This run uses the IHP SG13G2 PDK with a modified .lib file. The gates' delay, capacitance and power values were changed, so the results differ from those of the original IHP SG13G2. The other PDK files (.lef, .gds, wire RC) are unchanged.

### config.mk
export PLATFORM = ihp-sg13g2
export DESIGN_NAME = dmem_ctrl
export DESIGN_NICKNAME = d
export VERILOG_FILES = /design/src/rtl/dmem_pkg.sv /design/src/rtl/dmem_ctrl_be_ram.sv /design/src/rtl/dmem_ctrl.sv
export SDC_FILE = /design/constraint.sdc
export NUM_CORES = 2
export LEC_CHECK = 0
export ABC_CLOCK_PERIOD_IN_PS = 5070
export BUFFER_PORTS_ARGS = -buffer_cell sg13g2_buf_4
export CORE_UTILIZATION = 60
export DETAILED_ROUTE_END_ITERATION = 8
export HOLD_SLACK_MARGIN = 0.06
export LIB_FILES = /design/modified/sg13g2_stdcell_typ_1p20V_25C.lib
export PLACE_DENSITY = 0.81
export SYNTH_ARGS = -nofsm -noshare
export SYNTH_HDL_FRONTEND = slang
export SYNTH_SLANG_ARGS = --single-unit
### constraint.sdc
create_clock -name clk -period 5.07 [get_ports clk]
set_clock_uncertainty 0.2 [all_clocks]
set_input_delay 1.014 -clock clk [delete_from_list [all_inputs] [get_ports clk]]
set_output_delay 1.014 -clock clk [all_outputs]
set_load 0.05 [all_outputs]
### src/rtl/dmem_pkg.sv
// Shared types and width helpers for the data-memory controller.
package dmem_pkg;

    typedef enum logic [1:0] {IDLE, WAIT, RESP} state_e;

    typedef enum logic [1:0] {HIT_RAM, HIT_MMIO, HIT_NONE} hit_e;

    function automatic int lane_cnt(input int data_w);
        return data_w / 8;
    endfunction

    // Byte-offset bits inside one data word.
    function automatic int lsb_w(input int data_w);
        return $clog2(data_w / 8);
    endfunction

    // Index width, never narrower than one bit so single-entry arrays still work.
    function automatic int idx_w(input int n);
        return (n > 1) ? $clog2(n) : 1;
    endfunction

endpackage

### src/rtl/dmem_ctrl_be_ram.sv
// Byte-lane-write RAM with a registered read port; contents survive reset.
module be_ram #(
    parameter int DATA_W      = 32,
    parameter int DEPTH_WORDS = 64,
    parameter int AW          = 6
) (
    input  logic                clk,
    input  logic                we,
    input  logic                re,
    input  logic [AW-1:0]       addr,
    input  logic [DATA_W-1:0]   wdata,
    input  logic [DATA_W/8-1:0] be,
    output logic [DATA_W-1:0]   rdata
);

    logic [DATA_W-1:0] mem [DEPTH_WORDS];

    always_ff @(posedge clk) begin
        if (we) begin
            for (int i = 0; i < DATA_W/8; i++) begin
                if (be[i]) mem[addr][8*i +: 8] <= wdata[8*i +: 8];
            end
        end
        if (re) rdata <= mem[addr];
    end

endmodule

### src/rtl/dmem_ctrl.sv
// Data-memory controller: valid/ready request, programmable wait states,
// RAM plus a small MMIO register window, error response for unmapped addresses.
module dmem_ctrl
    import dmem_pkg::*;
#(
    parameter int                ADDR_W      = 32,
    parameter int                DATA_W      = 32,
    parameter int                DEPTH_WORDS = 64,
    parameter int                WAIT_STATES = 1,
    parameter logic [ADDR_W-1:0] MMIO_BASE   = 32'hFFFF_0000,
    parameter int                MMIO_REGS   = 4
) (
    input  logic                          clk,
    input  logic                          reset,
    input  logic                          req_valid,
    output logic                          req_ready,
    input  logic                          req_we,
    input  logic [ADDR_W-1:0]             req_addr,
    input  logic [DATA_W-1:0]             req_wdata,
    input  logic [DATA_W/8-1:0]           req_be,
    output logic                          resp_valid,
    output logic [DATA_W-1:0]             resp_rdata,
    output logic                          resp_err,
    output logic [MMIO_REGS*DATA_W-1:0]   mmio_out
);

    localparam int NB      = lane_cnt(DATA_W);
    localparam int LSB     = lsb_w(DATA_W);
    localparam int RAM_AW  = $clog2(DEPTH_WORDS) + LSB;
    localparam int MMIO_AW = $clog2(MMIO_REGS) + LSB;
    localparam int RIDX_W  = idx_w(DEPTH_WORDS);
    localparam int MIDX_W  = idx_w(MMIO_REGS);

    state_e state, nstate;
    logic [3:0] cnt;

    logic              lat_we;
    logic [ADDR_W-1:0] lat_addr;
    logic [DATA_W-1:0] lat_wdata;
    logic [NB-1:0]     lat_be;

    logic              c_we;
    logic [ADDR_W-1:0] c_addr;
    logic [DATA_W-1:0] c_wdata;
    logic [NB-1:0]     c_be;
    hit_e              c_hit;
    logic [RIDX_W-1:0] c_ridx;
    logic [MIDX_W-1:0] c_midx;

    logic accept, commit;
    hit_e hit_q;
    logic ld_q;
    logic [DATA_W-1:0] mmio_rd_q, ram_rdata;
    logic [MMIO_REGS-1:0][DATA_W-1:0] mmio_q;

    assign accept = req_valid && req_ready;
    // With zero wait states the commit edge is the acceptance edge itself.
    assign commit = (state == IDLE && accept && WAIT_STATES == 0) ||
                    (state == WAIT && cnt == '0);

    always_comb begin
        if (state == IDLE) begin
            c_we = req_we;  c_addr = req_addr;  c_wdata = req_wdata;  c_be = req_be;
        end else begin
            c_we = lat_we;  c_addr = lat_addr;  c_wdata = lat_wdata;  c_be = lat_be;
        end
        c_hit = HIT_NONE;
        if ((c_addr >> RAM_AW) == '0)
            c_hit = HIT_RAM;
        else if ((c_addr >> MMIO_AW) == (MMIO_BASE >> MMIO_AW))
            c_hit = HIT_MMIO;
        c_ridx = RIDX_W'((c_addr >> LSB) & ADDR_W'(DEPTH_WORDS - 1));
        c_midx = MIDX_W'((c_addr >> LSB) & ADDR_W'(MMIO_REGS - 1));
    end

    always_ff @(posedge clk or posedge reset) begin
        if (reset) state <= IDLE;
        else       state <= nstate;
    end

    always_comb begin
        nstate = state;
        unique case (state)
            IDLE:    if (accept) nstate = (WAIT_STATES == 0) ? RESP : WAIT;
            WAIT:    if (cnt == '0) nstate = RESP;
            RESP:    nstate = IDLE;
            default: nstate = IDLE;
        endcase
    end

    always_comb begin
        req_ready  = (state == IDLE);
        resp_valid = (state == RESP);
        resp_err   = resp_valid && (hit_q == HIT_NONE);
        resp_rdata = '0;
        if (resp_valid && ld_q) begin
            if (hit_q == HIT_RAM)       resp_rdata = ram_rdata;
            else if (hit_q == HIT_MMIO) resp_rdata = mmio_rd_q;
        end
    end

    always_ff @(posedge clk or posedge reset) begin
        if (reset) begin
            cnt       <= '0;
            lat_we    <= 1'b0;
            lat_addr  <= '0;
            lat_wdata <= '0;
            lat_be    <= '0;
            hit_q     <= HIT_NONE;
            ld_q      <= 1'b0;
            mmio_rd_q <= '0;
            mmio_q    <= '0;
        end else begin
            if (accept) begin
                lat_we    <= req_we;
                lat_addr  <= req_addr;
                lat_wdata <= req_wdata;
                lat_be    <= req_be;
                cnt       <= (WAIT_STATES == 0) ? 4'd0 : 4'(WAIT_STATES - 1);
            end else if (state == WAIT && cnt != '0) begin
                cnt <= cnt - 4'd1;
            end
            if (commit) begin
                hit_q     <= c_hit;
                ld_q      <= !c_we;
                mmio_rd_q <= mmio_q[c_midx];
                if (c_we && c_hit == HIT_MMIO) begin
                    for (int i = 0; i < NB; i++) begin
                        if (c_be[i]) mmio_q[c_midx][8*i +: 8] <= c_wdata[8*i +: 8];
                    end
                end
            end
        end
    end

    assign mmio_out = mmio_q;

    be_ram #(
        .DATA_W      (DATA_W),
        .DEPTH_WORDS (DEPTH_WORDS),
        .AW          (RIDX_W)
    ) u_ram (
        .clk   (clk),
        .we    (commit && c_we && c_hit == HIT_RAM),
        .re    (commit && !c_we && c_hit == HIT_RAM),
        .addr  (c_ridx),
        .wdata (c_wdata),
        .be    (c_be),
        .rdata (ram_rdata)
    );

endmodule

### ihp-sg13g2_excerpts/config.mk
# From ihp-sg13g2/config.mk (excerpt)
# The design's config.mk overrides what is set with ?=.
export DONT_USE_CELLS += \
sg13g2_lgcp_1 \
sg13g2_sighold \
sg13g2_slgcp_1 \
sg13g2_dfrbp_2
export IO_PLACER_V ?= Metal2
export IO_PLACER_H ?= Metal3
export MIN_ROUTING_LAYER    ?= Metal2
export MAX_ROUTING_LAYER    ?= Metal5
### ihp-sg13g2_excerpts/tech.lef
# From ihp-sg13g2/lef/sg13g2_tech.lef (excerpt)
LAYER Metal2
  TYPE ROUTING ;
  DIRECTION VERTICAL ;
  PITCH 0.48 ;
  WIDTH 0.20 ;
END Metal2
LAYER Metal3
  TYPE ROUTING ;
  DIRECTION HORIZONTAL ;
  PITCH 0.42 ;
  WIDTH 0.20 ;
END Metal3
LAYER Metal4
  TYPE ROUTING ;
  DIRECTION VERTICAL ;
  PITCH 0.48 ;
  WIDTH 0.20 ;
END Metal4
LAYER Metal5
  TYPE ROUTING ;
  DIRECTION HORIZONTAL ;
  PITCH 0.42 ;
  WIDTH 0.20 ;
END Metal5
# From ihp-sg13g2/lef/sg13g2_stdcell.lef (excerpt)
SITE CoreSite
  CLASS CORE ;
  SIZE 0.48 BY 3.78 ;
END CoreSite
### ihp-sg13g2_excerpts/setRC.tcl
# From ihp-sg13g2/setRC.tcl (excerpt)
# Resistance in kohm and capacitance in pF, per um of wire. Final timing uses extracted values instead.
set_layer_rc -layer Metal2 -resistance 2.53519E-03 -capacitance 1.69121E-04
set_layer_rc -layer Metal3 -resistance 1.54329E-03 -capacitance 1.82832E-04
set_layer_rc -layer Metal4 -resistance 6.31424E-04 -capacitance 1.66454E-04
set_layer_rc -layer Metal5 -resistance 6.84051E-04 -capacitance 8.57431E-05
set_wire_rc -signal -resistance 2.07259E-03 -capacitance 1.73072E-04
set_wire_rc -clock -resistance 2.48603E-03 -capacitance 1.44812E-04
### ihp-sg13g2_excerpts/modified/cells.lib
/* modified .lib (not the original values) */
/* Excerpt of the modified library that the flow read. It holds, for a selection of cell families,
   the type with the most total area after synthesis. It also covers part of the worst setup path
   after layout. Some of that path's arcs have their delay table, with only the index points near
   the path's slews and loads. The other tables are samples, cut to their first index points.
   Everything else is left out. */
/* /design/modified/sg13g2_stdcell_typ_1p20V_25C.lib (modified) */
library (sg13g2_stdcell_typ_1p20V_25C) {
  delay_model : table_lookup;
  capacitive_load_unit (1,pf);
  leakage_power_unit : "1pW";
  time_unit : "1ns";
  voltage_unit : "1V";
  input_threshold_pct_fall : 50;
  input_threshold_pct_rise : 50;
  nom_voltage : 1.2;
  output_threshold_pct_fall : 50;
  output_threshold_pct_rise : 50;
  slew_lower_threshold_pct_fall : 20;
  slew_lower_threshold_pct_rise : 20;
  slew_upper_threshold_pct_fall : 80;
  slew_upper_threshold_pct_rise : 80;
  power_lut_template (POWER_7x7ds1) {
    variable_1 : input_transition_time;
    variable_2 : total_output_net_capacitance;
  }
  lu_table_template (TIMING_DELAY_7x7ds1) {
    variable_1 : input_net_transition;
    variable_2 : total_output_net_capacitance;
  }
  power_lut_template (passive_POWER_7x1ds1) {
    variable_1 : input_transition_time;
  }
  cell (sg13g2_a22oi_1) {
    area : 10.8486;
    cell_leakage_power : 59.712;
    pin (Y) {
      direction : "output";
      function : "!((A1*A2)+(B1*B2))";
      max_capacitance : 0.3;
      timing () {
        related_pin : "A1";
        timing_sense : negative_unate;
        timing_type : combinational;
        cell_rise (TIMING_DELAY_7x7ds1) {
          index_1 ("0.0186, 0.0966, 0.174");
          index_2 ("0.001, 0.0234");
          values ( \
            "0.0335267, 0.115041", \
            "0.0508574, 0.135691", \
            "0.0611633, 0.152879" \
          );
        }
      }
    }
    pin (A1) {
      direction : "input";
      capacitance : 0.00428298;
    }
    pin (A2) {
      direction : "input";
      capacitance : 0.00427205;
    }
    pin (B1) {
      direction : "input";
      capacitance : 0.00419226;
    }
    pin (B2) {
      direction : "input";
      capacitance : 0.00416124;
    }
  }
  cell (sg13g2_and2_1) {
    area : 9.072;
    cell_leakage_power : 92.1987;
    pin (X) {
      direction : "output";
      function : "(A*B)";
      max_capacitance : 0.3;
      timing () {
        related_pin : "B";
        timing_sense : positive_unate;
        timing_type : combinational;
        cell_rise (TIMING_DELAY_7x7ds1) {
          index_1 ("0.0186, 0.0966");
          index_2 ("0.001, 0.0234");
          values ( \
            "0.0595261, 0.117354", \
            "0.0854969, 0.143988" \
          );
        }
      }
    }
    pin (A) {
      direction : "input";
      capacitance : 0.00302565;
    }
    pin (B) {
      direction : "input";
      capacitance : 0.00301798;
    }
  }
  cell (sg13g2_buf_1) {
    area : 7.2576;
    pin (X) {
      direction : "output";
      function : "A";
      max_capacitance : 0.3;
      timing () {
        related_pin : "A";
        timing_sense : positive_unate;
        timing_type : combinational;
        cell_fall (TIMING_DELAY_7x7ds1) {
          index_1 ("0.0966, 0.174, 0.3294, 0.6408, 1.263");
          index_2 ("0.039, 0.0648, 0.108, 0.18");
          values ( \
            "0.141668, 0.18762, 0.264412, 0.393294", \
            "0.158818, 0.204892, 0.281653, 0.409507", \
            "0.183642, 0.229767, 0.306554, 0.434584", \
            "0.217816, 0.263832, 0.34035, 0.468053", \
            "0.263342, 0.30966, 0.386082, 0.51337" \
          );
        }
      }
    }
    pin (A) {
      direction : "input";
      capacitance : 0.00310084;
    }
  }
  cell (sg13g2_buf_16) {
    area : 45.36;
    cell_leakage_power : 734.257;
    pin (X) {
      direction : "output";
      function : "A";
      max_capacitance : 4.8;
    }
    pin (A) {
      direction : "input";
      capacitance : 0.0233584;
    }
  }
  cell (sg13g2_buf_4) {
    area : 14.5152;
    pin (X) {
      direction : "output";
      function : "A";
      max_capacitance : 1.2;
      timing () {
        related_pin : "A";
        timing_sense : positive_unate;
        timing_type : combinational;
        cell_rise (TIMING_DELAY_7x7ds1) {
          index_1 ("0.0186, 0.0966");
          index_2 ("0.001, 0.0936, 0.156");
          values ( \
            "0.0566902, 0.117178, 0.152395", \
            "0.0900496, 0.151483, 0.186518" \
          );
        }
      }
    }
    pin (A) {
      direction : "input";
      capacitance : 0.00507195;
    }
  }
  cell (sg13g2_dfrbpq_1) {
    area : 48.9888;
    cell_leakage_power : 239.943;
    pin (Q) {
      direction : "output";
      function : "IQ";
      max_capacitance : 0.3;
      timing () {
        related_pin : "CLK";
        timing_sense : non_unate;
        timing_type : rising_edge;
        cell_rise (TIMING_DELAY_7x7ds1) {
          index_1 ("0.0186, 0.0966, 0.174");
          index_2 ("0.001, 0.0234");
          values ( \
            "0.0859716, 0.121856", \
            "0.106636, 0.142836", \
            "0.120754, 0.156888" \
          );
        }
      }
    }
    pin (CLK) {
      direction : "input";
      capacitance : 0.00365598;
      internal_power () {
        rise_power (passive_POWER_7x1ds1) {
          index_1 ("0.0186, 0.0966");
          values ( \
            "0.0123724, 0.0119398" \
          );
        }
      }
    }
    pin (D) {
      direction : "input";
      capacitance : 0.0018739;
    }
    pin (RESET_B) {
      direction : "input";
      capacitance : 0.00671439;
    }
    ff (IQ,IQN) {
      clear : "RESET_B'";
      clocked_on : "CLK";
      next_state : "D";
    }
  }
  cell (sg13g2_inv_1) {
    area : 5.4432;
    cell_leakage_power : 28.3514;
    pin (Y) {
      direction : "output";
      function : "!(A)";
      max_capacitance : 0.3;
      timing () {
        related_pin : "A";
        timing_sense : negative_unate;
        timing_type : combinational;
        cell_rise (TIMING_DELAY_7x7ds1) {
          index_1 ("0.0186, 0.0966");
          index_2 ("0.001, 0.0234, 0.039");
          values ( \
            "0.0121332, 0.0500892, 0.0756008", \
            "0.0235017, 0.0751536, 0.101682" \
          );
        }
      }
    }
    pin (A) {
      direction : "input";
      capacitance : 0.00278143;
    }
  }
  cell (sg13g2_mux2_1) {
    area : 18.144;
    cell_leakage_power : 98.5356;
    pin (X) {
      direction : "output";
      function : "(!S*A0)+(S*A1)";
      max_capacitance : 0.3;
      timing () {
        related_pin : "A0";
        timing_sense : positive_unate;
        timing_type : combinational;
        cell_rise (TIMING_DELAY_7x7ds1) {
          index_1 ("0.0186, 0.0966");
          index_2 ("0.039, 0.0648, 0.108, 0.18");
          values ( \
            "0.122218, 0.168115, 0.244716, 0.372382", \
            "0.14486, 0.190768, 0.267434, 0.394967" \
          );
        }
      }
    }
    pin (A0) {
      direction : "input";
      capacitance : 0.00325324;
    }
    pin (A1) {
      direction : "input";
      capacitance : 0.00337499;
    }
    pin (S) {
      direction : "input";
      capacitance : 0.00590886;
    }
  }
  cell (sg13g2_nand2_1) {
    area : 7.2576;
    cell_leakage_power : 32.4982;
    pin (Y) {
      direction : "output";
      function : "!(A*B)";
      max_capacitance : 0.3;
      timing () {
        related_pin : "B";
        timing_sense : negative_unate;
        timing_type : combinational;
        cell_fall (TIMING_DELAY_7x7ds1) {
          index_1 ("0.174, 0.3294, 0.6408, 1.263");
          index_2 ("0.001, 0.0234, 0.039, 0.0648, 0.108, 0.18, 0.3");
          values ( \
            "0.0510401, 0.135488, 0.182161, 0.255969, 0.37786, 0.580621, 0.918349", \
            "0.0637098, 0.170834, 0.223349, 0.302351, 0.426885, 0.630138, 0.967815", \
            "0.0805402, 0.225834, 0.290522, 0.38177, 0.517957, 0.728806, 1.06838", \
            "0.104456, 0.307151, 0.392217, 0.507463, 0.669546, 0.905377, 1.26328" \
          );
        }
      }
      internal_power () {
        related_pin : "B";
        rise_power (POWER_7x7ds1) {
          index_1 ("0.0186, 0.0966, 0.174");
          index_2 ("0.001, 0.0234");
          values ( \
            "0.00166879, 0.00179501", \
            "0.00153828, 0.00167855", \
            "0.00163781, 0.0016258" \
          );
        }
      }
    }
    pin (A) {
      direction : "input";
      capacitance : 0.00294365;
    }
    pin (B) {
      direction : "input";
      capacitance : 0.00303768;
    }
  }
  cell (sg13g2_nor2_1) {
    area : 7.2576;
    pin (Y) {
      direction : "output";
      function : "!(A+B)";
      max_capacitance : 0.3;
      timing () {
        related_pin : "B";
        timing_sense : negative_unate;
        timing_type : combinational;
        cell_rise (TIMING_DELAY_7x7ds1) {
          index_1 ("0.174, 0.3294, 0.6408, 1.263");
          index_2 ("0.108, 0.18");
          values ( \
            "0.5947, 0.9348", \
            "0.654723, 0.993979", \
            "0.774857, 1.11694", \
            "0.978711, 1.35002" \
          );
        }
      }
    }
    pin (A) {
      direction : "input";
      capacitance : 0.00410492;
    }
    pin (B) {
      direction : "input";
      capacitance : 0.00394073;
    }
  }
  cell (sg13g2_nor4_1) {
    area : 10.8864;
    cell_leakage_power : 62.8499;
    pin (Y) {
      direction : "output";
      function : "!(A+B+C+D)";
      max_capacitance : 0.3;
    }
    pin (A) {
      direction : "input";
      capacitance : 0.00403211;
    }
    pin (B) {
      direction : "input";
      capacitance : 0.00405405;
    }
    pin (C) {
      direction : "input";
      capacitance : 0.00401265;
    }
    pin (D) {
      direction : "input";
      capacitance : 0.003824;
    }
  }
  cell (sg13g2_o21ai_1) {
    area : 9.072;
    cell_leakage_power : 74.7176;
    pin (Y) {
      direction : "output";
      function : "!((A1+A2)*B1)";
      max_capacitance : 0.3;
      timing () {
        related_pin : "A2";
        timing_sense : negative_unate;
        timing_type : combinational;
        cell_rise (TIMING_DELAY_7x7ds1) {
          index_1 ("0.0966, 0.174");
          index_2 ("0.001, 0.0234");
          values ( \
            "0.0755918, 0.216713", \
            "0.0933461, 0.246644" \
          );
        }
      }
      internal_power () {
        related_pin : "B1";
        rise_power (POWER_7x7ds1) {
          index_1 ("0.0186, 0.0966");
          index_2 ("0.001, 0.0234, 0.039");
          values ( \
            "0.00224398, 0.00292447, 0.00291437", \
            "0.00204077, 0.00261173, 0.00266336" \
          );
        }
      }
    }
    pin (A1) {
      direction : "input";
      capacitance : 0.00394471;
    }
    pin (A2) {
      direction : "input";
      capacitance : 0.0039085;
    }
    pin (B1) {
      direction : "input";
      capacitance : 0.00375527;
    }
  }
  cell (sg13g2_or2_1) {
    area : 9.072;
    cell_leakage_power : 50.5538;
    pin (X) {
      direction : "output";
      function : "(A+B)";
      max_capacitance : 0.3;
      timing () {
        related_pin : "A";
        timing_sense : positive_unate;
        timing_type : combinational;
        cell_rise (TIMING_DELAY_7x7ds1) {
          index_1 ("0.0186, 0.0966, 0.174");
          index_2 ("0.001, 0.0234, 0.039");
          values ( \
            "0.0467844, 0.101543, 0.137592", \
            "0.0776302, 0.132823, 0.168917", \
            "0.0975225, 0.153437, 0.189496" \
          );
        }
      }
    }
    pin (A) {
      direction : "input";
      capacitance : 0.002765;
    }
    pin (B) {
      direction : "input";
      capacitance : 0.00257277;
    }
  }
  cell (sg13g2_tiehi) {
    area : 7.2576;
    cell_leakage_power : 22.0651;
    pin (L_HI) {
      direction : "output";
      function : "1";
    }
  }
  cell (sg13g2_xor2_1) {
    area : 14.5152;
    cell_leakage_power : 129.372;
    pin (X) {
      direction : "output";
      function : "(A^B)";
      max_capacitance : 0.3;
      timing () {
        related_pin : "A";
        timing_sense : non_unate;
        timing_type : combinational;
        cell_rise (TIMING_DELAY_7x7ds1) {
          index_1 ("0.0186, 0.0966");
          index_2 ("0.001, 0.0234, 0.039");
          values ( \
            "0.0352357, 0.1144, 0.16862", \
            "0.0524038, 0.13426, 0.188656" \
          );
        }
      }
    }
    pin (A) {
      direction : "input";
      capacitance : 0.00591763;
    }
    pin (B) {
      direction : "input";
      capacitance : 0.00528968;
    }
  }
}
The following results are with the modified .lib, not the original.
; ---- Word-level counts from Yosys, hierarchy flattened
; Memory sizes are Yosys's and may differ from the RTL's. A register that Yosys moved wholly into a read port is not among the register bits.
; Cells that the tools add are included.
[classes]
addsub = 1
n_mul = 0
n_div = 0
n_lt_le_gt_ge = 2
eq_ne = 8
shift = 0
mux = 50
n_bitwise = 0
n_reduce_logical = 21
[ops]
columns = op, count
row1 = 128-bit two-way mux, 10
row2 = 128-bit bitwise mux, 4
row3 = 32-bit demux with 2-bit select, 4
row4 = 32-bit two-way mux, 7
row5 = 32-bit binary-select mux with 2-bit select, 1
row6 = 32-bit logical NOT, 1
row7 = "28-bit equality test, second input constant", 1
row8 = 24-bit two-way mux, 1
row9 = 16-bit two-way mux, 1
row10 = 1-bit two-way mux, 13
row11 = 4-bit two-way mux, 3
row12 = 1-bit logical AND, 11
row13 = 2-bit two-way mux, 4
row14 = 8-bit two-way mux, 1
row15 = "2-bit by 1-bit equality test with 1-bit output, second input constant", 3
row16 = 2-bit logical NOT, 3
row17 = "2-bit equality test, second input constant", 2
row18 = 4-bit logical NOT, 1
row19 = 2-bit one-hot mux with 2 select lines, 1
row20 = 2-bit AND reduction, 2
row21 = 4-bit nonzero test, 1
row22 = "4-bit by 1-bit subtractor with 4-bit output, second input constant", 1
row23 = "2-bit by 3-bit < comparator with 1-bit output, second input constant", 1
row24 = "2-bit by 1-bit greater-or-equal comparator with 1-bit output, second input constant", 1
row25 = other kinds (4), 4
[totals]
reg_bits = 238
latch_bits = 0
mem_bits_rw = 2048
rom_bits = 0
input_bits = 72
output_inout_bits = 163
elab_cells = 96
memories = 1
[mem_list]
columns = memory, words, width, read_ports, rd_ports_with_merged_regs, wr, line_no
row1 = u_ram.mem, 64, 32, 1, 1, 1, dmem_ctrl_be_ram.sv:16  ; logic [DATA_W-1:0] mem [DEPTH_WORDS];

; ---- Logic depth before layout (Yosys ltp)
[logic_depth]
ltp_word = 20
depth_mapped = 15
ltp_nobuf = 9

; ---- Cells and area by module
; A second synthesis with hierarchy kept.
[hier_totals]
hier_cells = 8152
area_unflattened_um2 = 200777.7
[modules_own_cells]
columns = mod, instances, cells_each, area_per_inst_um2, seq_area_each_um2
row1 = be_ram, 1, 7321, 180436.6, 101896.7
row2 = dmem_ctrl, 1, 831, 20341.2, 11561.4

; ---- Worst setup path after synthesis
; Ideal clock, no wire load.
[synth_timing]
path_type = register to output
start = reg state[1]
end = out resp_rdata[10]
t_arrival_ns = 1.093
t_required_ns = 3.856
slack_ns = 2.763
path_stages_with_launch = 7
path_buffers = 3
path_cell_list = dfrbpq_1 buf_8 nor2b_1 nand3_1 buf_1 buf_1 nor2_1
[synth_via]
elab_chain_cells = 3
[synth_rtl]
columns = item, line_no
row1 = "start, declared", dmem_ctrl.sv:34  ; state_e state, nstate;
row2 = "start signal, assigned", dmem_ctrl.sv:78  ; else state <= nstate;
row3 = 2-bit equality test, dmem_ctrl.sv:93  ; resp_valid = (state == RESP);
row4 = net resp_valid, dmem_ctrl.sv:21  ; output logic resp_valid,
row5 = 1-bit logical AND, dmem_ctrl.sv:96  ; if (resp_valid && ld_q) begin
row6 = 32-bit two-way mux, dmem_ctrl.sv:96
row7 = "end, declared", dmem_ctrl.sv:22  ; output logic [DATA_W-1:0] resp_rdata,
; The timed path passes the listed nets, and every way through them passes these cells.

; ---- Final worst setup path
[layout_timing]
start = in req_addr[7]
end = mem u_ram.mem[57][18]
[layout_via]
elab_chain_cells = 8
[layout_rtl]
columns = item, line_no
row1 = "start, declared", dmem_ctrl.sv:18  ; input logic [ADDR_W-1:0] req_addr,
row2 = 32-bit two-way mux *, dmem_ctrl.sv:62  ; if (state == IDLE) begin
row3 = 28-bit equality test, dmem_ctrl.sv:70  ; else if ((c_addr >> MMIO_AW) == (MMIO_BASE >> MMIO_AW))
row4 = 2-bit two-way mux, dmem_ctrl.sv:70
row5 = 2-bit two-way mux, dmem_ctrl.sv:68  ; if ((c_addr >> RAM_AW) == '0)
row6 = 2-bit logical NOT, dmem_ctrl.sv:144  ; .we (commit && c_we && c_hit == HIT_RAM),
row7 = 1-bit logical AND, dmem_ctrl.sv:144
row8 = 1-bit two-way mux, dmem_ctrl_be_ram.sv:19  ; if (we) begin
row9 = 1-bit two-way mux (implied by the code), dmem_ctrl_be_ram.sv:21  ; if (be[i]) mem[addr][8*i +: 8] <= wdata[8*i +: 8];
row10 = "end, declared", dmem_ctrl_be_ram.sv:16
; Mark *: on every way between the ends. The rest lies on a longest branch, timed or not.

; ---- The excerpt's cells in the synthesized netlist
[synth_cell_usage]
columns = lib_cell, count, area_um2
row1 = dfrbpq_1, 2316, 113458.1
row2 = o21ai_1, 2211, 20058.2
row3 = nand2_1, 2341, 16990.0
row4 = a22oi_1, 1106, 11998.6
row5 = buf_16, 177, 8028.7
row6 = buf_4, 403, 5849.6
row7 = buf_1, 222, 1611.2
row8 = mux2_1, 81, 1469.7
row9 = nor4_1, 88, 958.0
row10 = and2_1, 84, 762.0
row11 = nor2_1, 84, 609.6
row12 = inv_1, 20, 108.9
row13 = xor2_1, 1, 14.5
row14 = or2_1, 1, 9.1
row15 = tiehi, 1, 7.3
row16 = other types (19), 1447, 15326.2
row17 = all cells, 10583, 197259.7

; ---- Cell delays on the worst setup path of the routed design
; Loads are pin plus wire capacitance. Wire resistance can move a delay away from a plain table lookup.
[layout_path_start]
path_type = input to register
port_arrival_ns = 1.0140
[layout_arcs]
columns = lib_cell, pins, edge_in_out, input_wire_delay_ns, input_slew_ns, output_load_pF, cell_delay_ns
row1 = buf_4, A -> X, rise -> rise, 0.0009, 0.0018, 0.0356, 0.0717
row2 = and2_1, B -> X, rise -> rise, 0.0008, 0.0399, 0.0066, 0.0811
row3 = mux2_1, A0 -> X, rise -> rise, 0.0001, 0.0332, 0.0695, 0.1791
row4 = nand2_1, B -> Y, rise -> fall, 0.0032, 0.1842, 0.1118, 0.3888
row5 = buf_1, A -> X, fall -> fall, 0.0052, 0.4340, 0.1405, 0.3720
row6 = nor2_1, B -> Y, fall -> rise, 0.0052, 0.3489, 0.1427, 0.8228
row7 = nand2_1, B -> Y, rise -> fall, 0.0059, 0.9583, 0.0147, 0.1993
row8 = buf_1, A -> X, fall -> fall, 0.0003, 0.1514, 0.0624, 0.1947
row9 = buf_1, A -> X, fall -> fall, 0.0020, 0.1580, 0.0516, 0.1774
row10 = o21ai_1, A2 -> Y, fall -> rise, 0.0008, 0.1317, 0.0117, 0.1535
[layout_path_end]
t_arrival_ns = 3.6791
t_required_ns = 5.1944
slack_ns = 1.5153

The following results are with the modified .lib, not the original.
==> out/summary.txt <==
Status -> finished with violations
Failing checks -> fanout limit
Worst-path clk slew -> 20 ps
Crit path arrival time -> 3680 ps
Die Area -> 370200 sq um
Max_slew headroom -> 0.6178
Worst path most repeated cell -> buf_1
YS warnings -> 1
Final Max Slew Viols -> 0
Router iterations before antenna repair -> 7
Unrepaired setup endpoints after global routing -> no
Avg Cell Area, Syn -> 18.64 sq um
Slowest stage delay, CP -> 820 ps
Crit path cell chain -> buf_4, and2_1, mux2_1, nand2_1, buf_1, nor2_1, nand2_1, buf_1, buf_1, o21ai_1
Sw frac -> 0.2478
Peak supply drop -> 21.25 mV
Commonest non-fill, non-tap cells in the layout -> nand2_1, dfrbpq_1, dlygate4sd3_1
Clock Power Share -> 0.351
CP max-delay cell -> nor2_1
Metal2 WL -> 287500 um
Initial antenna violation count -> 1
Synth cell types -> 34
Cell area power density -> 195.4 nW/um^2
CTS Sinks -> 2316
Worst setup EP type -> flop
Pins over their fanout limit -> 3
Synthesis-to-finish area growth -> 32.34%
Buf+Inv Stages, Crit Path -> 4
Largest net degree at the start of global routing -> 17
Grt ovf -> 0
Clock Tree Root -> buf_16
1st-iter DRT viols -> 23530
Final Hold Fails -> 0
Register bit total from synthesis -> 2316
Worst-Skew Late Latency -> 430 ps
Setup Crit Path Kind -> in -> reg
Detailed Route WL -> 790000 um
Number of global-route vias before repair -> 113600
Mapped Area -> 197300 sq um
Top Family by Delay on Critical Path -> simple AND/OR/NAND/NOR gates
DP HPWL -> 341000 um
Die H -> 608.4 um
Initial core utilization -> 0.6031
F_max -> 281.3 MHz
Port bufs -> 232
Net count, final -> 15900
Routed length on Metal3 -> 278700 um
Num ports -> 235
# rows -> 151
H-Tree Depth -> 6
Via-to-Cell Ratio -> 8.251
Die X -> 608.4 um
Total GRT Usage -> 0.2335
Routed Antenna Nets -> 0
Worst path required time -> 5190 ps
P_sw -> 0.01264 W
Most common cell after layout, fill and taps aside -> nand2_1
CP max FO -> 8
Sequential Area -> 113500 sq um
Tap cells -> 0
CTS Buffer Depth -> 4
Placer Congestion -> 0.5117
Top_reg_cell synth -> dfrbpq_1
Worst setup SP type -> primary input
Leakage -> 3228 nW
Worst-margin pin slew -> 958.3 ps
Drc violations -> 0
Total CTS buffers -> 371
Part of the cycle the worst path needs -> 0.7011
Core area -> 327100 sq um
Max_cap viols -> 0
Final Setup Violations -> 0
Power share of the sequential group -> 0.549
Metal4 WL -> 209400 um
Via Count -> 130900
Hold Path Class -> reg -> reg
Min Tclk post-route -> 3555 ps
Footprint of the multi-input gates -> 62420 sq um
Routed len/inst -> 49.80 um
Sequential area share after synthesis -> 0.5752
PnR Total Power -> 0.05102 W
Int Pwr -> 0.03837 W
Share of cells above drive strength 1 -> 0.04269
CTS tree -> done
First-pass GRT wire length -> 997200 um
Setup TNS -> 0 ps
Logic pwr share -> 0.100
# fillers -> 8082
Mapped Cells -> 10580
[cell type report]
| type | count | share of cell area |
|---|---|---|
| Sequential cell | 2316 | 0.4345 |
| Inverter | 20 | 0.0004169 |
| Clock buffer | 402 | 0.06975 |
| Timing Repair Buffer | 4035 | 0.1983 |
| Antenna cell | 5 | 0.0001042 |
| Multi-Input combinational cell | 7004 | 0.2391 |
| Tie cell | 2080 | 0.05782 |
[worst paths after layout]
check / startpoint / end / slack [ps] / depth (start not counted)
worst min register to register: u_ram.rdata[17] / u_ram.rdata[17] / 80 / 2
max in group asynchronous: reset / mmio_rd_q[15] / 2780 / 7
worst min-delay path: u_ram.rdata[17] / u_ram.rdata[17] / 80 / 2
worst max register to register: state[1] / u_ram.mem[26][16] / 1630 / 10
worst max-delay path: req_addr[7] / u_ram.mem[57][18] / 1520 / 10
min in group asynchronous: reset / mmio_out[2] / 630 / 2
[power groups by stage]
stage,Combinational (W),Clock [W],Sequential [W]
finish,0.00511,0.0179,0.0280
global route,0.00510,0.0180,0.0280
CTS,0.00422,0.0166,0.0280
floorplan,0.00253,0,0.0282
detailed placement,0.00403,0,0.0282
global placement,0.00399,0,0.0282
[synth_stat cells, types with 19 or more instances]
cell type,instances,area (sq um)
nor2_1,84,609.6
buf_2,314,2849
buf_16,177,8029
mux2_1,81,1470
inv_1,20,108.9
buf_4,403,5850
o21ai_1,2211,20060
nand2_1,2341,16990
nor2b_1,19,172.4
nand2_2,24,261.3
nor4_1,88,958.0
dfrbpq_1,2316,113500
a21o_1,35,444.5
nand3_1,476,4318
a22oi_1,1106,12000
and2_1,84,762.0
nand4_1,35,381.0
a21oi_1,383,3475
buf_1,222,1611
buf_8,126,2972
[repair_timing]
action | in CTS | in global routing
resized for setup | 0 | 0
hold buffers | 2293 | 0
setup buffers | 0 | 0
hold endpoints to repair | 2290 | 0
[through the flow]
step                      cells  setup WS, ps  hold WS (ps)  utilization  area [sq um]
final                     15860          1515         76.73       0.7982        261100
after global routing      15860          1655         81.08       0.7981        261100
after CTS                 15860          1912         60.47       0.7981        261100
after detailed placement  13160          1426        -32.64       0.6280        205400
after global placement    13160          1450        -36.37       0.6280        205400
after floorplan           12660         861.0        -42.42            -        212400
[metal layers]
metal	global-route usage	share of wire	up-vias
Metal5	0.004823	0.018	-
Metal4	0.09629	0.27	1780
Metal3	0.3082	0.35	21330
Metal2	0.5559	0.36	60370
Metal1	-	-	47400
[registers in the layout, indices dropped and copies added (netlist names)]
register and cells:
cnt 4, hit_q 2, lat_wdata 32, u_ram.rdata 32, mmio_out 128, state 2
ld_q 1, u_ram.mem 2048, lat_we 1, mmio_rd_q 32, lat_addr 30, lat_be 4
[kinds of logic after synthesis]
kind of cell	synth area share
AND/OR/NAND/NOR	0.1261
flip-flops	0.5752
AO/OA/AOI/OAI	0.1825
multiplexers	0.007552
other	0.00003679
buffers and inverters	0.1086
XOR/XNOR	0.00007358
[worst register-to-register path: stages, from the launching register on]
cell and delay, ps:
dfrbpq_1 180, or2_1 240, buf_1 230, inv_1 290
a21oi_2 220, nand2_1 240, nor2_1 700, nand2_1 290
buf_1 150, buf_1 170, o21ai_1 390
Note: power is estimated with default switching activity, not from simulation.
